`src/rtl/cache_refill_engine.sv`:
```
// cache_refill_engine
//   Miss-handling engine between a cache bank array and a wide memory port.
//   A missed line is refilled in BEATS = LINE_BITS/MEM_WIDTH beats. A victim
//   line held by the write buffer is drained in the same beat size. WB_FIRST
//   selects whether the victim is drained before or after the refill. With no
//   miss pending, a waiting victim is drained on its own.
//
// Ports
//   clk, rst                       clock (rising edge), synchronous active-high reset
//   miss_valid/ready/addr/set      miss request from the bank (any byte offset)
//   refill_wen/addr/set/data       one-cycle beat write strobe into the bank
//   refill_done                    one-cycle pulse with the last refill beat
//   busy                           engine is not idle
//   wb_valid/addr/data             victim line from the write buffer
//   wb_done                        one-cycle pulse once the victim is written
//   mem_ren/raddr/rdata/rvalid     memory read channel
//   mem_wen/waddr/wdata/wmask/wvalid  memory write channel
//
// Handshake: miss_valid is taken on a rising edge where miss_ready=1.
// mem_ren/mem_wen are requests: address (and write data) stay stable while the
// request is high, and a beat completes on a rising edge where the matching
// mem_rvalid/mem_wvalid is 1. A valid on the channel that is not requesting
// is ignored.
module cache_refill_engine #(
  parameter int ADDR_WIDTH = 64,
  parameter int DATA_WIDTH = 64,
  parameter int BANK_NUM   = 4,
  parameter int MEM_WIDTH  = 128,
  parameter int WB_FIRST   = 0
) (
  input  logic                            clk,
  input  logic                            rst,
  input  logic                            miss_valid,
  output logic                            miss_ready,
  input  logic [ADDR_WIDTH-1:0]           miss_addr,
  input  logic                            miss_set,
  output logic                            refill_wen,
  output logic [ADDR_WIDTH-1:0]           refill_addr,
  output logic                            refill_set,
  output logic [MEM_WIDTH-1:0]            refill_data,
  output logic                            refill_done,
  output logic                            busy,
  input  logic                            wb_valid,
  input  logic [ADDR_WIDTH-1:0]           wb_addr,
  input  logic [BANK_NUM*DATA_WIDTH-1:0]  wb_data,
  output logic                            wb_done,
  output logic                            mem_ren,
  output logic [ADDR_WIDTH-1:0]           mem_raddr,
  input  logic [MEM_WIDTH-1:0]            mem_rdata,
  input  logic                            mem_rvalid,
  output logic                            mem_wen,
  output logic [ADDR_WIDTH-1:0]           mem_waddr,
  output logic [MEM_WIDTH-1:0]            mem_wdata,
  output logic [MEM_WIDTH/8-1:0]          mem_wmask,
  input  logic                            mem_wvalid
);

  localparam int LINE_BITS  = BANK_NUM * DATA_WIDTH;
  localparam int BEATS      = LINE_BITS / MEM_WIDTH;
  localparam int LINE_BYTES = LINE_BITS / 8;
  localparam int BEAT_BYTES = MEM_WIDTH / 8;
  // A single-beat line still gets a 1-bit counter; it is never incremented.
  localparam int CNT_W      = (BEATS > 1) ? $clog2(BEATS) : 1;

  localparam logic [CNT_W-1:0]      LAST_BEAT = CNT_W'(BEATS - 1);
  localparam logic [ADDR_WIDTH-1:0] BEAT_INC  = ADDR_WIDTH'(BEAT_BYTES);
  localparam logic [ADDR_WIDTH-1:0] BASE_MASK = ~ADDR_WIDTH'(LINE_BYTES - 1);

  typedef enum logic [1:0] {IDLE, RD, WB, DONE} state_t;

  state_t                 state;
  logic [CNT_W-1:0]       beat;
  logic [CNT_W-1:0]       next_beat;
  logic [ADDR_WIDTH-1:0]  base;
  logic                   set_q;
  logic                   miss_pending;  // miss accepted, line not yet refilled
  logic [LINE_BITS-1:0]   wb_line;

  assign next_beat = beat + CNT_W'(1);
  assign busy      = (state != IDLE);
  assign mem_wmask = '1;

  // RD and WB both open with a launch cycle (request low) that sets up the
  // first beat. This keeps a done pulse of one phase strictly ahead of the
  // first request of the next phase.
  always_ff @(posedge clk) begin
    if (rst) begin
      state        <= IDLE;
      beat         <= '0;
      base         <= '0;
      set_q        <= 1'b0;
      miss_pending <= 1'b0;
      wb_line      <= '0;
      miss_ready   <= 1'b1;
      refill_wen   <= 1'b0;
      refill_addr  <= '0;
      refill_set   <= 1'b0;
      refill_data  <= '0;
      refill_done  <= 1'b0;
      wb_done      <= 1'b0;
      mem_ren      <= 1'b0;
      mem_raddr    <= '0;
      mem_wen      <= 1'b0;
      mem_waddr    <= '0;
      mem_wdata    <= '0;
    end else begin
      refill_wen  <= 1'b0;
      refill_done <= 1'b0;
      wb_done     <= 1'b0;
      case (state)
        IDLE: begin
          if (miss_valid) begin
            base         <= miss_addr & BASE_MASK;
            set_q        <= miss_set;
            miss_pending <= 1'b1;
            miss_ready   <= 1'b0;
            state        <= ((WB_FIRST != 0) && wb_valid) ? WB : RD;
          end else if (wb_valid) begin
            miss_ready <= 1'b0;
            state      <= WB;
          end
        end
        RD: begin
          if (!mem_ren) begin
            mem_ren   <= 1'b1;
            mem_raddr <= base;
            beat      <= '0;
          end else if (mem_rvalid) begin
            refill_wen  <= 1'b1;
            refill_addr <= mem_raddr;
            refill_data <= mem_rdata;
            refill_set  <= set_q;
            if (beat == LAST_BEAT) begin
              mem_ren      <= 1'b0;
              refill_done  <= 1'b1;
              beat         <= '0;
              miss_pending <= 1'b0;
              state        <= ((WB_FIRST == 0) && wb_valid) ? WB : DONE;
            end else begin
              beat      <= next_beat;
              mem_raddr <= mem_raddr + BEAT_INC;
            end
          end
        end
        WB: begin
          if (!mem_wen) begin
            mem_wen   <= 1'b1;
            mem_waddr <= wb_addr;
            wb_line   <= wb_data;
            mem_wdata <= wb_data[MEM_WIDTH-1:0];
            beat      <= '0;
          end else if (mem_wvalid) begin
            if (beat == LAST_BEAT) begin
              mem_wen <= 1'b0;
              wb_done <= 1'b1;
              beat    <= '0;
              state   <= miss_pending ? RD : DONE;
            end else begin
              beat      <= next_beat;
              mem_waddr <= mem_waddr + BEAT_INC;
              mem_wdata <= wb_line[int'(next_beat)*MEM_WIDTH +: MEM_WIDTH];
            end
          end
        end
        DONE: begin
          miss_ready <= 1'b1;
          state      <= IDLE;
        end
        default: begin
          miss_ready <= 1'b1;
          state      <= IDLE;
        end
      endcase
    end
  end

endmodule
```
`config.mk`:
```
export PLATFORM = asap7
export DESIGN_NAME = cache_refill_engine
export DESIGN_NICKNAME = d
export VERILOG_FILES = /design/src/rtl/cache_refill_engine.sv
export SDC_FILE = /design/constraint.sdc
export NUM_CORES = 2
export LEC_CHECK = 0
export BUFFER_PORTS_ARGS = -buffer_cell BUFx2_ASAP7_75t_R
export CAP_MARGIN = 20
export CORE_MARGIN = 0.75
export CORE_UTILIZATION = 48
export CORNER = WC
export CTS_CLUSTER_SIZE = 25
export DETAILED_ROUTE_END_ITERATION = 10
export GPL_TIMING_DRIVEN = 0
export PLACE_DENSITY = 0.83
export SLEW_MARGIN = 20
export SYNTH_ARGS = -nofsm -noshare
export SYNTH_HDL_FRONTEND = slang
export SYNTH_SLANG_ARGS = --single-unit
```
`constraint.sdc`:
```
# times in ps, capacitances in fF
create_clock -name clk -period 1073 [get_ports clk]
set_input_delay 53.65 -clock clk [delete_from_list [all_inputs] [get_ports clk]]
set_output_delay 53.65 -clock clk [all_outputs]
set_load 2 [all_outputs]
```
==> metrics.log <==
INFO  metric cts-resized-gates = 0
INFO  metric drt_first_iter_violations = 1721
INFO  metric irDropWorstVdd = 2.08 mV
INFO  metric io_buffers = 961
INFO  metric adder_cell_share_of_the_synthesized_area = 0
INFO  metric max_slew.worst_pin.slew = 158 ps
INFO  metric final.min_clock_period = 684 ps
INFO  metric timing.slew.headroom = 0.505
INFO  metric number_of_different_library_cells_in_the_post_synthesis_netlist = 37
INFO  metric avgSynthCellArea = 0.120 sq um
INFO  metric routedLengthm2 = 6.01 mm
INFO  metric synth_xor_xnor_area_share = 0.000552
INFO  metric setup_fix_buffers_added_after_clock_tree_synthesis = 0
INFO  metric timing.critical_path.to_type = flop
INFO  metric number_of_buffers_added_by_the_clock_tree_synthesis_step = 45
INFO  metric utilization = 0.624
INFO  metric ws_path_type = flop to flop
INFO  metric global_route_wire_length_before_repair = 29.9 mm
INFO  metric hpwlAfterDp = 15.2 mm
INFO  metric m3_wirelength = 10.0 mm
INFO  metric cts.clk_slew.worst_paths = 28 ps
INFO  metric max_freq = 1.46 GHz
INFO  metric numClockSinks = 767
INFO  metric preCtsSetupSlack = 412 ps
INFO  metric htree_num_levels = 2
INFO  metric grt_use_total = 0.185
INFO  metric synth_cells = 4824
INFO  metric final.period_utilization = 0.637
INFO  metric start_util = 0.484
INFO  metric worstPathRequired = 1195 ps
INFO  metric post_synth_most_frequent_cells = BUFx2, OA211x2, DFFHQNx1
INFO  metric finish.net_count = 7281
INFO  metric insertedDiodeCount = 0
INFO  metric path_cells = INVx1, OR4x1, BUFx2, NAND2x1, BUFx2, BUFx2, OA211x2, BUFx2
INFO  metric timing.max_cap.violations = 0
INFO  metric most_numerous_cell_in_the_yosys_netlist = BUFx2
INFO  metric report.final.slew_viol_count = 0
INFO  metric routabilityCongestion = 0.667
INFO  metric detail_route.vias_per_cell = 7.88
INFO  metric clock_tree_from_tritoncts = built
INFO  metric timing.critical_path.arrival = 806 ps
INFO  metric chipHeight = 36.3 um
INFO  metric critical_path_buf_inv_count = 5
INFO  metric timing.clock.skew = 20.9 ps
INFO  metric number_of_global_route_vias_before_repair = 50400
INFO  metric post_layout_nonfiller_instances = 7119
INFO  metric path_delay_family = buffers and inverters
INFO  metric dp_cells = 6128
INFO  metric die_area = 1320 sq um
INFO  metric synth_largest_area_cell = DFFHQNx1
INFO  metric critical_path_most_common_cell = BUFx2
INFO  metric fin_tns_setup = 0 ps
INFO  metric routed_wirelength = 21.4 mm
INFO  metric ant_nets = 0
INFO  metric setup_violations = 0
INFO  metric hold_viol_final = 0
INFO  metric critical_path.max_stage_delay = 112 ps
INFO  metric yosys_warnings = 1
INFO  metric timing.hold.worst.class = input pin to flop
INFO  metric routed-wl-m4 = 3.88 mm
INFO  metric grt_setup_unrepaired = no
INFO  metric detail_route.drc_violations = 0
INFO  metric area_growth_syn_to_layout = 29.0%
INFO  metric globalRoute.totalOverflow = 0
INFO  metric nFillCells = 5230
INFO  metric io_pins = 991
INFO  metric cp_slowest_cell = BUFx2
INFO  metric core_area = 1200 sq um
INFO  metric postLayoutSetupSlackWorst = 389 ps
INFO  metric worst_hold_slack = 5.84 ps
INFO  metric largest_family_of_logic_cells_by_synthesized_area = compound AO/OA/AOI/OAI gates
INFO  metric cp-start-kind = flop
INFO  metric power_density = 4250 nW/um^2
INFO  metric ys_async_sr_fraction = 0
INFO  metric clk_latency = 155 ps
INFO  metric detail_route.wl_per_cell = 3.00 um
INFO  metric clock_tree.buffer_depth = 3
INFO  metric final_layout_size_suffix_gt1_frac = 0.590
INFO  metric cts_root_buf = BUFx8
INFO  metric ys_ff_latch = 767
INFO  metric synthSimpleGateAreaFrac = 0.170
INFO  metric grt_max_degree = 24
INFO  metric num_rows = 128
INFO  metric synth_compound_area_frac = 0.262
INFO  metric dr_total_vias = 56100
INFO  metric detailedRoute.firstPassIterationCount = 5
INFO  metric netlist_top_cells_area = DFFHQNx1, OA211x2, BUFx2
INFO  metric synth_top_area_share = 0.385
INFO  metric synth.cell_area = 581 sq um
INFO  metric seq_total_area_yosys = 0.385
INFO  metric dominantRegCellSynth = DFFHQNx1
INFO  metric crit_path_max_fanout = 10
INFO  metric fp.dieW = 36.3 um
INFO  metric run_status = completed
INFO  metric p_leak = 10.6 uW
## final cells by class
| cell class | count | area (sq um) | share of cell area |
|---|---|---|---|
| multi-input cells | 2362 | 251 | 0.336 |
| flip-flops and latches | 767 | 224 | 0.299 |
| repair buffers | 1869 | 136 | 0.182 |
| plain buffers | 1072 | 78.3 | 0.104 |
| inverters | 621 | 27.2 | 0.0363 |
| clock buffers | 70 | 19.5 | 0.0261 |
| well taps | 321 | 9.36 | 0.0125 |
| clock inverters | 13 | 2.26 | 0.00302 |
| tie cells | 24 | 1.05 | 0.00140 |
## worst min-delay path: cells and delay by family
kind | cells | cell delay (ps)
compound gates | 1 | 32
simple gates | 1 | 27
buf+inv | 2 | 46
## cell families (layout without fill, tap and decap cells)
kind of cell | count (synthesis) | after routing
and+or+nand+nor | 1083 | 1083
other | 2 | 24
buffers and inverters | 1693 | 3645
xor gates and xnor gates | 2 | 2
DFF | 767 | 767
AOI/OAI and AO/OA | 1277 | 1277
## flip-flops by register name, indices dropped and copies added (netlist names), 2 cells and up
signal	cells
wb_line	256
mem_wdata	128
mem_waddr	64
mem_raddr	60
state	2
base	59
refill_addr	60
refill_data	128
## cells in the final DEF (no fill, tap or decap), drive strengths merged
cell	count
AND2	23
AND3	24
AND4	10
AND5	6
AO21	90
AO22	30
AO221	145
AO222	1
AO32	32
AOI21	43
AOI211	5
AOI22	7
AOI221	3
BUF	3011
CKINVDC	3
DFFHQN	767
INV	631
NAND2	615
NAND3	2
NOR2	39
NOR3	12
OA21	56
OA211	787
OA22	14
OA222	2
OA31	2
OAI21	43
OAI22	17
OR2	99
OR3	96
OR4	120
OR5	37
TIEHI	16
TIELO	8
XNOR2	2
## final timing paths
check | endpoint | startpoint | cells after the start | slack (ps)
worst max-delay path | mem_waddr[8]$_SDFFE_PP0P_ | state[0]$_SDFFE_PP0P_ | 8 | 389
worst min register to register | mem_raddr[18]$_SDFFE_PP0P_ | base[18]$_SDFFE_PP0P_ | 2 | 96
worst max register to register | mem_waddr[8]$_SDFFE_PP0P_ | state[0]$_SDFFE_PP0P_ | 8 | 389
worst min-delay path | wb_line[110]$_SDFFE_PP0P_ | wb_data[110] | 4 | 6
## routing by layer
layer	track usage	share of wire
M5	0.0688	0.065
M4	0.0825	0.18
M2	0.377	0.28
M6	0	0.0015
M3	0.379	0.47
M7	0	0.00061
## report_power, final
part / total [uW] / leakage [uW] / internal [uW] / switching [uW]
combinational: 1460 / 8.13 / 710 / 742
sequential: 1160 / 2.03 / 1030 / 128
clock: 568 / 0.451 / 311 / 257
total: 3190 / 10.6 / 2050 / 1130
## stage by stage
| step | power (uW) | cell area [sq um] |
|---|---|---|
| global route | 3250 | 749 |
| floorplan | 2200 | 582 |
| global placement | 2530 | 661 |
| finish | 3190 | 749 |
| CTS | 3130 | 747 |
| detailed placement | 2540 | 661 |
## timing repair
| item | in CTS | in global routing |
|---|---|---|
| endpoints found under the setup margin | 0 | 0 |
| endpoints found under the hold margin | 488 | 28 |
| hold buffers | 880 | 28 |
Note: power is estimated with default switching activity, not from simulation.
